### src/rtl/ray_hit_point.sv
// Reconstructs the world-space ray/wall hit point ori + p*dir and its maze cell.
// Both axes share one 18-step serial shift-add multiply, with valid/ready on each side.
module ray_hit_point #(
    parameter int FRAC       = 8,
    parameter int CELL_SHIFT = 6
) (
    input  logic               clk,
    input  logic               rst_n,
    input  logic               in_valid,
    output logic               in_ready,
    input  logic [18:0]        p,
    input  logic signed [9:0]  dir_x,
    input  logic signed [9:0]  dir_y,
    input  logic signed [9:0]  ori_x,
    input  logic signed [9:0]  ori_y,
    output logic               out_valid,
    input  logic               out_ready,
    output logic signed [21:0] hit_x,
    output logic signed [21:0] hit_y,
    output logic signed [15:0] cell_x,
    output logic signed [15:0] cell_y,
    output logic               no_hit
);

    typedef enum logic [1:0] {S_IDLE, S_MUL, S_FIN, S_DONE} state_t;

    state_t              r_state;
    state_t              w_state_nxt;
    logic [17:0]         r_m;
    logic [27:0]         r_add_x;
    logic [27:0]         r_add_y;
    logic [27:0]         r_acc_x;
    logic [27:0]         r_acc_y;
    logic                r_neg_x;
    logic                r_neg_y;
    logic signed [9:0]   r_ori_x;
    logic signed [9:0]   r_ori_y;
    logic                r_nohit;
    logic [4:0]          r_cnt;
    logic signed [21:0]  r_hit_x;
    logic signed [21:0]  r_hit_y;
    logic signed [15:0]  r_cell_x;
    logic signed [15:0]  r_cell_y;
    logic                r_no_hit;
    logic                w_accept;
    logic signed [21:0]  w_hit_x;
    logic signed [21:0]  w_hit_y;

    // -512 maps to 512, which still fits the 10-bit unsigned magnitude.
    function automatic logic [9:0] abs10(input logic signed [9:0] d);
        logic [9:0] u;
        u = d;
        return u[9] ? (~u + 10'd1) : u;
    endfunction

    function automatic logic [19:0] trunc_mag(input logic [27:0] acc);
        return 20'(acc >> FRAC);
    endfunction

    function automatic logic signed [21:0] apply_sign(input logic signed [9:0] ori,
                                                      input logic neg,
                                                      input logic [19:0] mag);
        logic signed [21:0] o;
        logic signed [21:0] m;
        o = {{12{ori[9]}}, ori};
        m = {2'b00, mag};
        return neg ? (o - m) : (o + m);
    endfunction

    function automatic logic signed [15:0] cell_of(input logic signed [21:0] h);
        return 16'(h >>> CELL_SHIFT);
    endfunction

    assign in_ready  = (r_state == S_IDLE) && rst_n;
    assign w_accept  = in_valid && in_ready;
    assign out_valid = (r_state == S_DONE);
    assign w_hit_x   = apply_sign(r_ori_x, r_neg_x, trunc_mag(r_acc_x));
    assign w_hit_y   = apply_sign(r_ori_y, r_neg_y, trunc_mag(r_acc_y));
    assign hit_x     = r_hit_x;
    assign hit_y     = r_hit_y;
    assign cell_x    = r_cell_x;
    assign cell_y    = r_cell_y;
    assign no_hit    = r_no_hit;

    always_ff @(posedge clk) begin
        if (!rst_n) begin
            r_state <= S_IDLE;
        end else begin
            r_state <= w_state_nxt;
        end
    end

    always_comb begin
        w_state_nxt = r_state;
        case (r_state)
            S_IDLE:  if (w_accept) w_state_nxt = S_MUL;
            S_MUL:   if (r_cnt == 5'd17) w_state_nxt = S_FIN;
            S_FIN:   w_state_nxt = S_DONE;
            S_DONE:  if (out_ready) w_state_nxt = S_IDLE;
            default: w_state_nxt = S_IDLE;
        endcase
    end

    always_ff @(posedge clk) begin
        if (!rst_n) begin
            r_m      <= '0;
            r_add_x  <= '0;
            r_add_y  <= '0;
            r_acc_x  <= '0;
            r_acc_y  <= '0;
            r_neg_x  <= 1'b0;
            r_neg_y  <= 1'b0;
            r_ori_x  <= '0;
            r_ori_y  <= '0;
            r_nohit  <= 1'b0;
            r_cnt    <= '0;
            r_hit_x  <= '0;
            r_hit_y  <= '0;
            r_cell_x <= '0;
            r_cell_y <= '0;
            r_no_hit <= 1'b0;
        end else begin
            case (r_state)
                S_IDLE: begin
                    if (w_accept) begin
                        r_m     <= p[17:0];
                        r_add_x <= {18'd0, abs10(dir_x)};
                        r_add_y <= {18'd0, abs10(dir_y)};
                        r_neg_x <= dir_x[9];
                        r_neg_y <= dir_y[9];
                        r_ori_x <= ori_x;
                        r_ori_y <= ori_y;
                        r_nohit <= p[18];
                        r_acc_x <= '0;
                        r_acc_y <= '0;
                        r_cnt   <= '0;
                    end
                end
                // Multiplier bit i is always at r_m[0], its partial product at r_add.
                S_MUL: begin
                    if (r_m[0] && !r_nohit) begin
                        r_acc_x <= r_acc_x + r_add_x;
                        r_acc_y <= r_acc_y + r_add_y;
                    end
                    r_m     <= r_m >> 1;
                    r_add_x <= r_add_x << 1;
                    r_add_y <= r_add_y << 1;
                    r_cnt   <= r_cnt + 5'd1;
                end
                S_FIN: begin
                    r_hit_x  <= w_hit_x;
                    r_hit_y  <= w_hit_y;
                    r_cell_x <= cell_of(w_hit_x);
                    r_cell_y <= cell_of(w_hit_y);
                    r_no_hit <= r_nohit;
                end
                default: ;
            endcase
        end
    end

endmodule
### config.mk
export PLATFORM = asap7
export DESIGN_NAME = ray_hit_point
export DESIGN_NICKNAME = d
export VERILOG_FILES = /design/src/rtl/ray_hit_point.sv
export SDC_FILE = /design/constraint.sdc
export NUM_CORES = 1
export LEC_CHECK = 0
export ABC_AREA = 1
export BUFFER_PORTS_ARGS = -buffer_cell BUFx2_ASAP7_75t_R
export CORE_ASPECT_RATIO = 1.1
export CORE_MARGIN = 1.2
export CORE_UTILIZATION = 45
export CORNER = WC
export CTS_CLUSTER_DIAMETER = 15
export DETAILED_ROUTE_END_ITERATION = 8
export GPL_ROUTABILITY_DRIVEN = 1
export PLACE_DENSITY = 0.71
export REMOVE_ABC_BUFFERS = 1
export SKIP_CTS_REPAIR_TIMING = 1
export SYNTH_ARGS = -nofsm -noshare
export SYNTH_HDL_FRONTEND = slang
export SYNTH_SLANG_ARGS = --single-unit
### constraint.sdc
# times in ps, capacitances in fF
create_clock -name clk -period 920 [get_ports clk]
set_input_delay 138 -clock clk [delete_from_list [all_inputs] [get_ports clk]]
set_output_delay 138 -clock clk [all_outputs]
set_load 2 [all_outputs]
## Word level (Yosys, flattened, before mapping)

Cells that the tools add are included.

- Bits in latches: 0
- Memories: 0
- Register bits: 237
- Memory bits (read-only): 0
- Input port bits: 63
- RAM bits: 0
- Output and inout bits: 79

- Multiply operators: 0
- Div/mod/pow operators: 0
- Reduce and logical (&&, ||, !) cells: 10
- Magnitude comparators: 0
- Eq/ne operators: 8
- Bitwise operators: 2
- Shift-type cells: 0
- $add $sub $neg: 9
- Multiplexer cells: 21

Operators with widths:

| kind | number |
|---|---|
| one-hot mux 28 bit (2 select lines) | 4 |
| 2-to-1 mux 28 bit | 5 |
| adder 28 bit | 2 |
| adder 10 x 21 -> 22 bit | 2 |
| 2-to-1 mux 22 bit | 2 |
| subtractor 10 x 21 -> 22 bit | 2 |
| one-hot mux 18 bit (2 select lines) | 1 |
| adder 10 x 1 -> 10 bit, second input constant | 2 |
| 2-to-1 mux 10 bit | 2 |
| inverter 10 bit | 2 |
| 2-to-1 mux 18 bit | 1 |
| one-hot mux 5 bit (2 select lines) | 1 |
| one-hot mux 2 bit (4 select lines) | 1 |
| 2-to-1 mux 2 bit | 3 |
| inequality test 2 bit, second input constant | 3 |
| AND reduction 3 bit | 2 |
| adder 5 x 1 -> 5 bit, second input constant | 1 |
| == test 5 bit, second input constant | 1 |
| 2-to-1 mux 5 bit | 1 |
| == test 2 bit, second input constant | 2 |
| AND reduction 2 bit | 2 |
| logical AND 1 bit | 3 |
| == test 2 x 1 -> 1 bit, second input constant | 1 |
| zero test 2 bit | 1 |
| 3 further kinds | 3 |

## Logic depth before layout (Yosys ltp)

Gate-level depths: netlist of run 1.

- Word-level depth: 5
- Gate-level depth with buffers: 19
- Mapped depth without buffers: 18

## Worst setup path after synthesis of run 1

No wires, ideal clock.

- Kind: flip-flop to flip-flop
- Start: register r_acc_x[10]
- End: register r_hit_x[20], in the netlist hit_x[20]
- Stages on the path, launching flop included: 19
- Arrival time: 657.0 ps
- Period minus slack after synthesis: 687.0 ps
- Path slack: 233.0 ps
- Path through: DFFHQNx1 > BUFx6f > NAND3x2 > NOR2x2 > AOI21x1 > NOR2x1 > NAND2x1 > AO21x1 > INVx1 > NAND2x1 > AND2x2 > NOR2x1 > NOR2x1 > INVx1 > NAND2x1 > OAI21x1 > FAx1 > AO21x1 > AOI21x1

- Cells in the longest elaborated chain, start to end: 2

RTL lines:

| element | RTL line | RTL |
|---|---|---|
| start, declared | 32 | `logic [27:0] r_acc_x;` |
| start signal, assigned | 142 | `r_acc_x <= r_acc_x + r_add_x;` |
| adder 10 x 21 -> 22 bit or subtractor 10 x 21 -> 22 bit (tied branches) | 67 | `return neg ? (o - m) : (o + m);` |
| 2-to-1 mux 22 bit * | 67 |  |
| end signal, assigned | 151 | `r_hit_x <= w_hit_x;` |
| end, declared | 40 | `logic signed [21:0] r_hit_x;` |

Every way passes the cells marked *; elsewhere a longest branch is shown, timed or not.
A chain may end at the register's enable or synchronous reset.

## Worst setup path in the final report of run 1

- Start: register r_acc_x[8]
- End: register r_hit_x[20], in the netlist hit_x[20]

Same word-level chain as after synthesis.

==> flow_summary.yaml, run 1 <==
floorplanning:
  dieArea_um2: 685.0
  boundaryPins: 142
  start_util_pct: 45.85
  num_rows: 91
  die_y_um: 27.33
  core_um2: 554.6
  die_x_um: 25.06
min_path:
  hold_class: "primary input to flop"
  min_from: "ori_y[9]"
  whs_path_depth: 2
  hold_end: "r_ori_y[9]$_SDFFE_PN0P_"
layout:
  drive_gt1_share_pct: 30.00
  num-fill-cells: 2867
  area_growth_pct: 3.618
  final_nets: 2351
  finalNonFillerCells: 2472
  diodes: 0
power_and_ir_drop:
  switchingPower_mw: 0.3037
  max-vdd-ir-drop_uv: 1320
  pwr-share-comb_pct: 44.5
  fin_total_pwr_mw: 0.8006
  clkPwrFrac_pct: 20.9
  switching_share_pct: 37.93
  power_density_nw_per_um2: 3039
  cell_internal_pwr_mw: 0.4933
  p_leak_nw: 3659
  seq_power_share_pct: 34.6
clock_tree:
  clock-sinks: 205
  cts_tree: "done"
  clockBufferDepth: 3
  clk_pin_slew_ps: 23
  cts_root_buffer: "BUFx8"
  cts_buffers: 15
  clock_latency_ps: 121
  cts-htree-levels: 1
yosys:
  ys_seq_elements: 205
  ys_top_cells_by_area: "DFFHQNx1, AOI21x1, XOR2x2"
  ys_warn_count: 1
  netlist_area_um2: 254.3
  ys_async_sr_fraction_pct: 0
  synth.distinct_cells: 42
  synth_most_common_cell: "INVx1"
  synth.top_cell.area_share_pct: 23.51
  synthTopCellsByCount: "INVx1, DFFHQNx1, AO21x1, NAND2x1, NOR2x1"
  ys.flop_type: "DFFHQNx1"
  ys_seq_area_share_pct: 23.51
  synthCells: 2277
  synth.largest_area_cell: "DFFHQNx1"
  synth_area_per_cell_um2: 0.1117
place:
  numPlacedInstances: 2447
  dp_slack_ps: 104.7
  place_congestion: 0.5722
  port_buffers: 141
  dp_hpwl_mm: 3.825
timing:
  slew-limit-headroom_pct: 13.69
  min_period_over_period_pct: 89.50
  hold_violations: 0
  fin_skew_ps: 13.27
  setup_violations: 0
  period_minus_slack_ps: 823.4
  final_max_slew_viol_count: 0
  max_freq_ghz: 1.214
  rsz0062_at_grt: "false"
  worst_pin_slew_ps: 276.2
  worst_slack_ps: 96.60
critical_path:
  ff2ff_setup_slack_ps: 97
  worstSetupEndpointType: "flop"
  cp_cell_sequence: "NAND3x2 > NOR2x2 > AOI21x1 > NOR2x1 > NAND2x1 > AO21x1 > INVx1 > NAND2x1 > AND2x2 > NOR2x1 > NOR2x1 > INVx1 > NAND2x1 > OAI21x1 > FAx1 > AO21x1 > AOI21x1"
  path_max_fanout: 9
  critPathSlowestCell: "DFFHQNx1"
  r2r-end: "hit_x[20]$_SDFFE_PN0P_"
  timing.rr.start: "r_acc_x[8]$_SDFFE_PN0P_"
  crit_type: "flop to flop"
  cp.arrival_ps: 914
  worst_path_largest_cell_delay_ps: 141
  crit_path_start_kind: "flop"
  critPathRequiredTime_ps: 1011
  rr_worst_depth: 17
route:
  drtIter0Drc: 327
  ant_nets: 0
  wl_per_cell_um: 2.004
  drt-vias-per-instance: 7.145
  drc_errors: 0
  dr.pass1.iters: 4
  drt_wl_total_mm: 4.955
  via_count: 17660
global_routing:
  grt_pass1_vias: 16670
  grt-ovfl-total: 0
  grt_usage_pct: 8.714
  grt_pass1_wl_mm: 7.989
  grt_max_degree: 121
status:
  status: "finished, final reports clean"
flow_run:
  drv_cap: 0
routing by layer:
metal | up-vias | routed length [µm] | track usage (%)
M7 | - | 0 | 0
M6 | 0 | 0 | 0
M5 | 0 | 92 | 1.293
M4 | 85 | 384 | 1.552
M3 | 672 | 2480 | 18.60
M2 | 9609 | 1998 | 20.55
M1 | 7297 | - | -
worst max-delay path: cells and delay by family, from the launching register on:
kind	cells	cell delay (ps)
buf+inv	2	48
simple gates	9	368
compound gates	5	173
fa+ha+maj	1	64
flops	1	141
cells by family after synthesis:
logic type      share of synthesized area, %
flops                                  23.51
compound gates                         29.97
xor+xnor                               8.527
simple gates                           25.71
buf+inv                                11.23
fa+ha+maj                              1.049
per-stage QoR:
| step | cell area (µm²) | utilization (%) | setup TNS [ps] | hold slack, ps |
|---|---|---|---|---|
| final | 263.5 | 47.51 | 0 | 49.81 |
| after global routing | 263.5 | 47.51 | 0 | 44.25 |
| after global placement | 258.1 | 46.54 | 0 | 79.05 |
| after CTS | 263.5 | 47.51 | 0 | 44.04 |
| after detailed placement | 258.1 | 46.54 | 0 | 79.10 |
| after floorplan | 240.8 | - | -10799 | 75.64 |
worst max path at each step:
stage                       startpoint                 endpoint  slack (ps)  cells past startpoint
2_1_floorplan  r_state[1]$_SDFFE_PN0P_  r_acc_x[1]$_SDFFE_PN0P_        -249                      7
3_3_place_gp   r_acc_x[8]$_SDFFE_PN0P_   hit_x[20]$_SDFFE_PN0P_         118                     17
3_5_place_dp   r_acc_x[8]$_SDFFE_PN0P_   hit_x[20]$_SDFFE_PN0P_         105                     17
4_1_cts        r_acc_x[8]$_SDFFE_PN0P_   hit_x[20]$_SDFFE_PN0P_         103                     17
5_1_grt        r_acc_x[8]$_SDFFE_PN0P_   hit_x[20]$_SDFFE_PN0P_          56                     17
6_report       r_acc_x[8]$_SDFFE_PN0P_   hit_x[20]$_SDFFE_PN0P_          97                     17
cell usage in the layout (no fill, tap or decap), types with 15 or more instances in the layout:
cell      instances
NOR2x1          186
OA211x2          31
DFFHQNx1        203
NAND3x1          21
AO32x1           38
OA21x2          109
AND3x1           58
NAND2x1         199
AOI21x1         176
INVx1           326
OAI21x1         139
BUFx2           151
XOR2x2          119
AND2x2          166
AO21x1          201
NAND2x2          15
layout make-up:
cell class / count / area [µm²] / area share, %
Inverter: 341 / 15.24 / 5.783
Tap cell: 182 / 5.307 / 2.014
Clock inverter: 9 / 0.8748 / 0.3320
Sequential cell: 205 / 59.81 / 22.70
Clock buffer: 16 / 4.491 / 1.704
Timing Repair Buffer: 158 / 11.82 / 4.488
Multi-Input combinational cell: 1561 / 165.9 / 62.98
flip-flops by register name (all words and copies together), names as in the netlist, 18 cells and up:
register,flops
hit_y,22
r_acc_y,28
r_acc_x,28
hit_x,22
r_add_x,28
r_add_y,28
r_m,18
power groups by stage:
stage	combinational, mW	clock (mW)	sequential [mW]
global placement	0.354	0	0.284
detailed placement	0.358	0	0.284
finish	0.356	0.167	0.277
CTS	0.359	0.169	0.277
global route	0.376	0.176	0.279
floorplan	0.294	0	0.286
Power figures use the tool's default switching activity.
==> run 2, diff against run 1 <==
--- a/config.mk
+++ b/config.mk
@@ -9,12 +9,12 @@
 export BUFFER_PORTS_ARGS = -buffer_cell BUFx2_ASAP7_75t_R
 export CORE_ASPECT_RATIO = 1.1
 export CORE_MARGIN = 1.2
-export CORE_UTILIZATION = 45
+export CORE_UTILIZATION = 62
 export CORNER = WC
 export CTS_CLUSTER_DIAMETER = 15
 export DETAILED_ROUTE_END_ITERATION = 8
 export GPL_ROUTABILITY_DRIVEN = 1
-export PLACE_DENSITY = 0.71
+export PLACE_DENSITY = 0.9
 export REMOVE_ABC_BUFFERS = 1
 export SKIP_CTS_REPAIR_TIMING = 1
 export SYNTH_ARGS = -nofsm -noshare
==> flow_summary.yaml, run 2 (synthesis results as in run 1) <==
critical_path:
  critPathSlowestCell: "DFFHQNx1"
  critPathRequiredTime_ps: 1039
  crit_path_start_kind: "flop"
  cp_cell_sequence: "NAND3x2 > NOR2x2 > AOI21x1 > NOR2x1 > NAND2x1 > AO21x1 > INVx1 > NAND2x1 > AND2x2 > NOR2x1 > NOR2x1 > INVx1 > NAND2x1 > OAI21x1 > FAx1 > AO21x1 > AOI21x1"
  crit_family: "simple AND/OR/NAND/NOR gates"
  worstSetupEndpointType: "flop"
  worst_path_largest_cell_delay_ps: 145
  path_max_fanout: 9
  cp.arrival_ps: 942
  worst-path-buf-inv: 2
  crit_type: "flop to flop"
timing:
  slew-limit-headroom_pct: 8.951
  final_max_slew_viol_count: 0
  period_minus_slack_ps: 822.5
  max_freq_ghz: 1.216
  hold_violations: 0
  tns_ps: 0
  fin_skew_ps: 11.04
  worst_pin_slew_ps: 291.4
  worst_slack_ps: 97.50
  min_period_over_period_pct: 89.40
  hold_ws_ps: 21.92
  rsz0062_at_grt: "false"
  setup_violations: 0
global_routing:
  grt_pass1_vias: 16830
  grt_usage_pct: 11.11
  grt_pass1_wl_mm: 7.872
  grt_max_degree: 123
  grt-ovfl-total: 0
layout:
  final_nets: 2364
  seqCellArea_um2: 59.79
  finalNonFillerCells: 2467
  diodes: 0
  final_cell_mix: "INVx1, DFFHQNx1, AO21x1"
  num-fill-cells: 2016
  drive_gt1_share_pct: 30.55
  area_growth_pct: 3.744
  multi_input_area_um2: 165.9
  layout_commonest_cell: "INVx1"
power_and_ir_drop:
  p_leak_nw: 3659
  fin_total_pwr_mw: 0.8054
  max-vdd-ir-drop_uv: 1322
  power_density_nw_per_um2: 3053
route:
  drc_errors: 0
  wl_m2_mm: 1.777
  ant_nets: 0
  wl_per_cell_um: 1.934
  drt_wl_total_mm: 4.771
  via_count: 18000
  dr.pass1.iters: 4
  drt-vias-per-instance: 7.294
  drtIter0Drc: 332
  dr_wl_m3_mm: 2.362
  dr_wl_m4_um: 541
floorplanning:
  die_y_um: 23.64
  start_util_pct: 62.80
  boundaryPins: 142
  core_um2: 404.9
  num_rows: 78
  die_x_um: 21.71
  dieArea_um2: 513.2
place:
  dp_slack_ps: 105.7
  numPlacedInstances: 2423
  port_buffers: 141
  dp_hpwl_mm: 3.759
  place_congestion: 0.5771
clock_tree:
  clockBufferDepth: 3
  cts-htree-levels: 1
  cts_tree: "done"
  clk_pin_slew_ps: 24
  clock-sinks: 205
  clock_latency_ps: 147
  cts_root_buffer: "BUFx4"
  cts_buffers: 26
status:
  status: "finished, final reports clean"
min_path:
  hold_class: "primary input to flop"
flow_run:
  drv_cap: 0
run 2: area by class of cell:
class | instances | share of cell area, %
well taps | 156 | 1.725
flip-flops and latches | 205 | 22.67
clock buffers | 42 | 2.377
inverters | 341 | 5.771
clock inverters | 2 | 0.06633
multi-input cells | 1561 | 62.90
repair buffers | 160 | 4.494
run 2: per-layer routing:
metal / vias to the layer above / part of all wire [%] / track usage, %
M3: 996 / 50 / 23.29
M1: 7331 / - / -
M2: 9594 / 37 / 25.90
M7: - / 0 / 0
M6: 0 / 0 / 0
M4: 74 / 11 / 2.755
M5: 0 / 1.9 / 1.744
run 2: through the flow:
step | instance area, µm² | util, %
floorplan | 240.8 | -
global placement | 257.3 | 63.56
detailed placement | 257.3 | 63.56
CTS | 263.8 | 65.15
global route | 263.8 | 65.15
finish | 263.8 | 65.15
run 2: worst paths after layout:
kind         slack, ps                endpoint                     from  cells past startpoint
max                 98  hit_x[20]$_SDFFE_PN0P_  r_acc_x[8]$_SDFFE_PN0P_                     17
min                 22    r_nohit$_SDFFE_PN0P_                    p[18]                      2
max reg2reg         98  hit_x[20]$_SDFFE_PN0P_  r_acc_x[8]$_SDFFE_PN0P_                     17
min reg2reg         78  hit_x[20]$_SDFFE_PN0P_   hit_x[20]$_SDFFE_PN0P_                      1
run 2: power breakdown:
group	total, mW	internal (mW)	switching (mW)
sequential	0.277	0.255	0.0213
combinational	0.355	0.153	0.199
clock	0.174	0.0994	0.0742
==> run 3, diff against run 2 <==
--- a/config.mk
+++ b/config.mk
@@ -12,6 +12,7 @@
 export CORE_UTILIZATION = 62
 export CORNER = WC
 export CTS_CLUSTER_DIAMETER = 15
+export CTS_CLUSTER_SIZE = 30
 export DETAILED_ROUTE_END_ITERATION = 8
 export GPL_ROUTABILITY_DRIVEN = 1
 export PLACE_DENSITY = 0.9
==> constraint.sdc (replaced) <==
# times in ps, capacitances in fF
create_clock -name clk -period 920 [get_ports clk]
set_input_delay 184 -clock clk [delete_from_list [all_inputs] [get_ports clk]]
set_output_delay 184 -clock clk [all_outputs]
set_load 2 [all_outputs]
==> flow_summary.yaml, run 3 (synthesis results as in run 1) <==
critical_path:
  worst-path-stages: 17
  ff2ff_setup_slack_ps: 77
  worst-path-buf-inv: 2
  r2r-end: "hit_x[20]$_SDFFE_PN0P_"
  critPathRequiredTime_ps: 1024
  path_max_fanout: 9
  timing.rr.start: "r_acc_x[8]$_SDFFE_PN0P_"
  cp_cell_sequence: "NAND3x2 > NOR2x2 > AOI21x1 > NOR2x1 > NAND2x1 > AO21x1 > INVx1 > NAND2x1 > AND2x2 > NOR2x1 > NOR2x1 > INVx1 > NAND2x1 > OAI21x1 > FAx1 > AO21x1 > AOI21x1"
  worstSetupEndpointType: "flop"
  crit_family: "simple AND/OR/NAND/NOR gates"
  rr_worst_depth: 17
  cp.arrival_ps: 947
  crit_path_start_kind: "flop"
  worst_path_largest_cell_delay_ps: 152
  critPathSlowestCell: "DFFHQNx1"
  crit_type: "flop to flop"
timing:
  hold_violations: 0
  rsz0062_at_grt: "false"
  period_minus_slack_ps: 842.7
  setup_violations: 0
  final_max_slew_viol_count: 0
  max_freq_ghz: 1.187
  fin_skew_ps: 9.666
  worst_pin_slew_ps: 256.6
  min_period_over_period_pct: 91.59
  slew-limit-headroom_pct: 19.80
global_routing:
  grt_pass1_vias: 16710
  grt_usage_pct: 11.01
  grt-ovfl-total: 0
  grt_pass1_wl_mm: 7.796
  grt_max_degree: 89
clock_tree:
  cts_buffers: 10
  cts_root_buffer: "BUFx4"
  clock_latency_ps: 130
  clock-sinks: 205
  cts-htree-levels: 1
  clockBufferDepth: 3
  clk_pin_slew_ps: 48
  cts_tree: "done"
layout:
  final_core_utilization_pct: 64.12
  drive_gt1_share_pct: 29.67
  final_cell_mix: "INVx1, DFFHQNx1, AO21x1"
  layout_commonest_cell: "INVx1"
  diodes: 0
  finalNonFillerCells: 2438
  area_growth_pct: 2.104
  final_nets: 2348
route:
  drt-vias-per-instance: 7.355
  via_count: 17930
  dr.pass1.iters: 4
  wl_per_cell_um: 1.961
  drc_errors: 0
  drt_wl_total_mm: 4.782
  drtIter0Drc: 354
  ant_nets: 0
power_and_ir_drop:
  p_leak_nw: 3584
  pwr-share-comb_pct: 48.8
  fin_total_pwr_mw: 0.7260
  clkPwrFrac_pct: 13.3
  power_density_nw_per_um2: 2797
  switchingPower_mw: 0.2815
  max-vdd-ir-drop_uv: 1645
  seq_power_share_pct: 37.8
  cell_internal_pwr_mw: 0.4409
  switching_share_pct: 38.78
min_path:
  min_from: "ori_y[8]"
  whs_path_depth: 2
  hold_class: "primary input to flop"
  hold_end: "r_ori_y[8]$_SDFFE_PN0P_"
floorplanning:
  die_x_um: 21.71
  num_rows: 78
  die_y_um: 23.64
  core_um2: 404.9
  dieArea_um2: 513.2
  boundaryPins: 142
  start_util_pct: 62.80
place:
  place_congestion: 0.5697
  dp_hpwl_mm: 3.788
  port_buffers: 141
  numPlacedInstances: 2423
flow_run:
  drv_cap: 0
status:
  status: "finished, final reports clean"
[run 3: power by group through the flow]
stage	registers [mW]	logic, mW	clock network [mW]
floorplan	0.286	0.294	0
global placement	0.284	0.349	0
detailed placement	0.284	0.354	0
CTS	0.275	0.355	0.0976
global route	0.277	0.373	0.102
finish	0.275	0.354	0.0968
[run 3: worst register-to-register path, stage delays in order, from the launching register on]
cell      delay [ps]
DFFHQNx1         152
NAND3x2           81
NOR2x2            39
AOI21x1           42
NOR2x1            67
NAND2x1           52
AO21x1            46
INVx1             21
NAND2x1           21
AND2x2            39
NOR2x1            18
NOR2x1            33
INVx1             29
NAND2x1           25
OAI21x1           22
FAx1              65
AO21x1            46
AOI21x1           21
[run 3: cell type report]
cell class | count | area, µm²
Clock buffer | 15 | 2.172
Fill cell | 2055 | 145.2
Inverter | 341 | 15.22
Multi-Input combinational cell | 1561 | 165.9
Sequential cell | 205 | 59.79
Tap cell | 156 | 4.549
Timing Repair Buffer | 160 | 11.96
[run 3: routing by layer]
metal,routed length (µm),global-route usage (%),up-vias
M7,0,0,-
M4,513,2.598,64
M5,63,1.222,0
M6,0,0,0
M2,1784,25.24,9611
M3,2420,23.94,971
M1,-,-,7286
[run 3: worst max path at each step]
stage / from / slack, ps / to
3_5_place_dp: r_acc_x[8]$_SDFFE_PN0P_ / 97 / hit_x[20]$_SDFFE_PN0P_
3_3_place_gp: r_acc_x[8]$_SDFFE_PN0P_ / 119 / hit_x[20]$_SDFFE_PN0P_
4_1_cts: r_acc_x[8]$_SDFFE_PN0P_ / 86 / hit_x[20]$_SDFFE_PN0P_
6_report: r_acc_x[8]$_SDFFE_PN0P_ / 77 / hit_x[20]$_SDFFE_PN0P_
2_1_floorplan: r_state[1]$_SDFFE_PN0P_ / -249 / r_acc_x[1]$_SDFFE_PN0P_
5_1_grt: r_acc_x[8]$_SDFFE_PN0P_ / 40 / hit_x[20]$_SDFFE_PN0P_
[run 3: stage by stage]
stage          setup slack [ps]  hold slack [ps]  TNS, ps  area [µm²]
6_report                  77.34            76.42        0       259.6
3_3_place_gp              118.5            78.36        0       257.4
5_1_grt                   40.17            71.05        0       259.6
3_5_place_dp              96.56            80.76        0       257.4
4_1_cts                   86.33            76.29        0       259.6
2_1_floorplan            -249.2            75.64   -10799       240.8
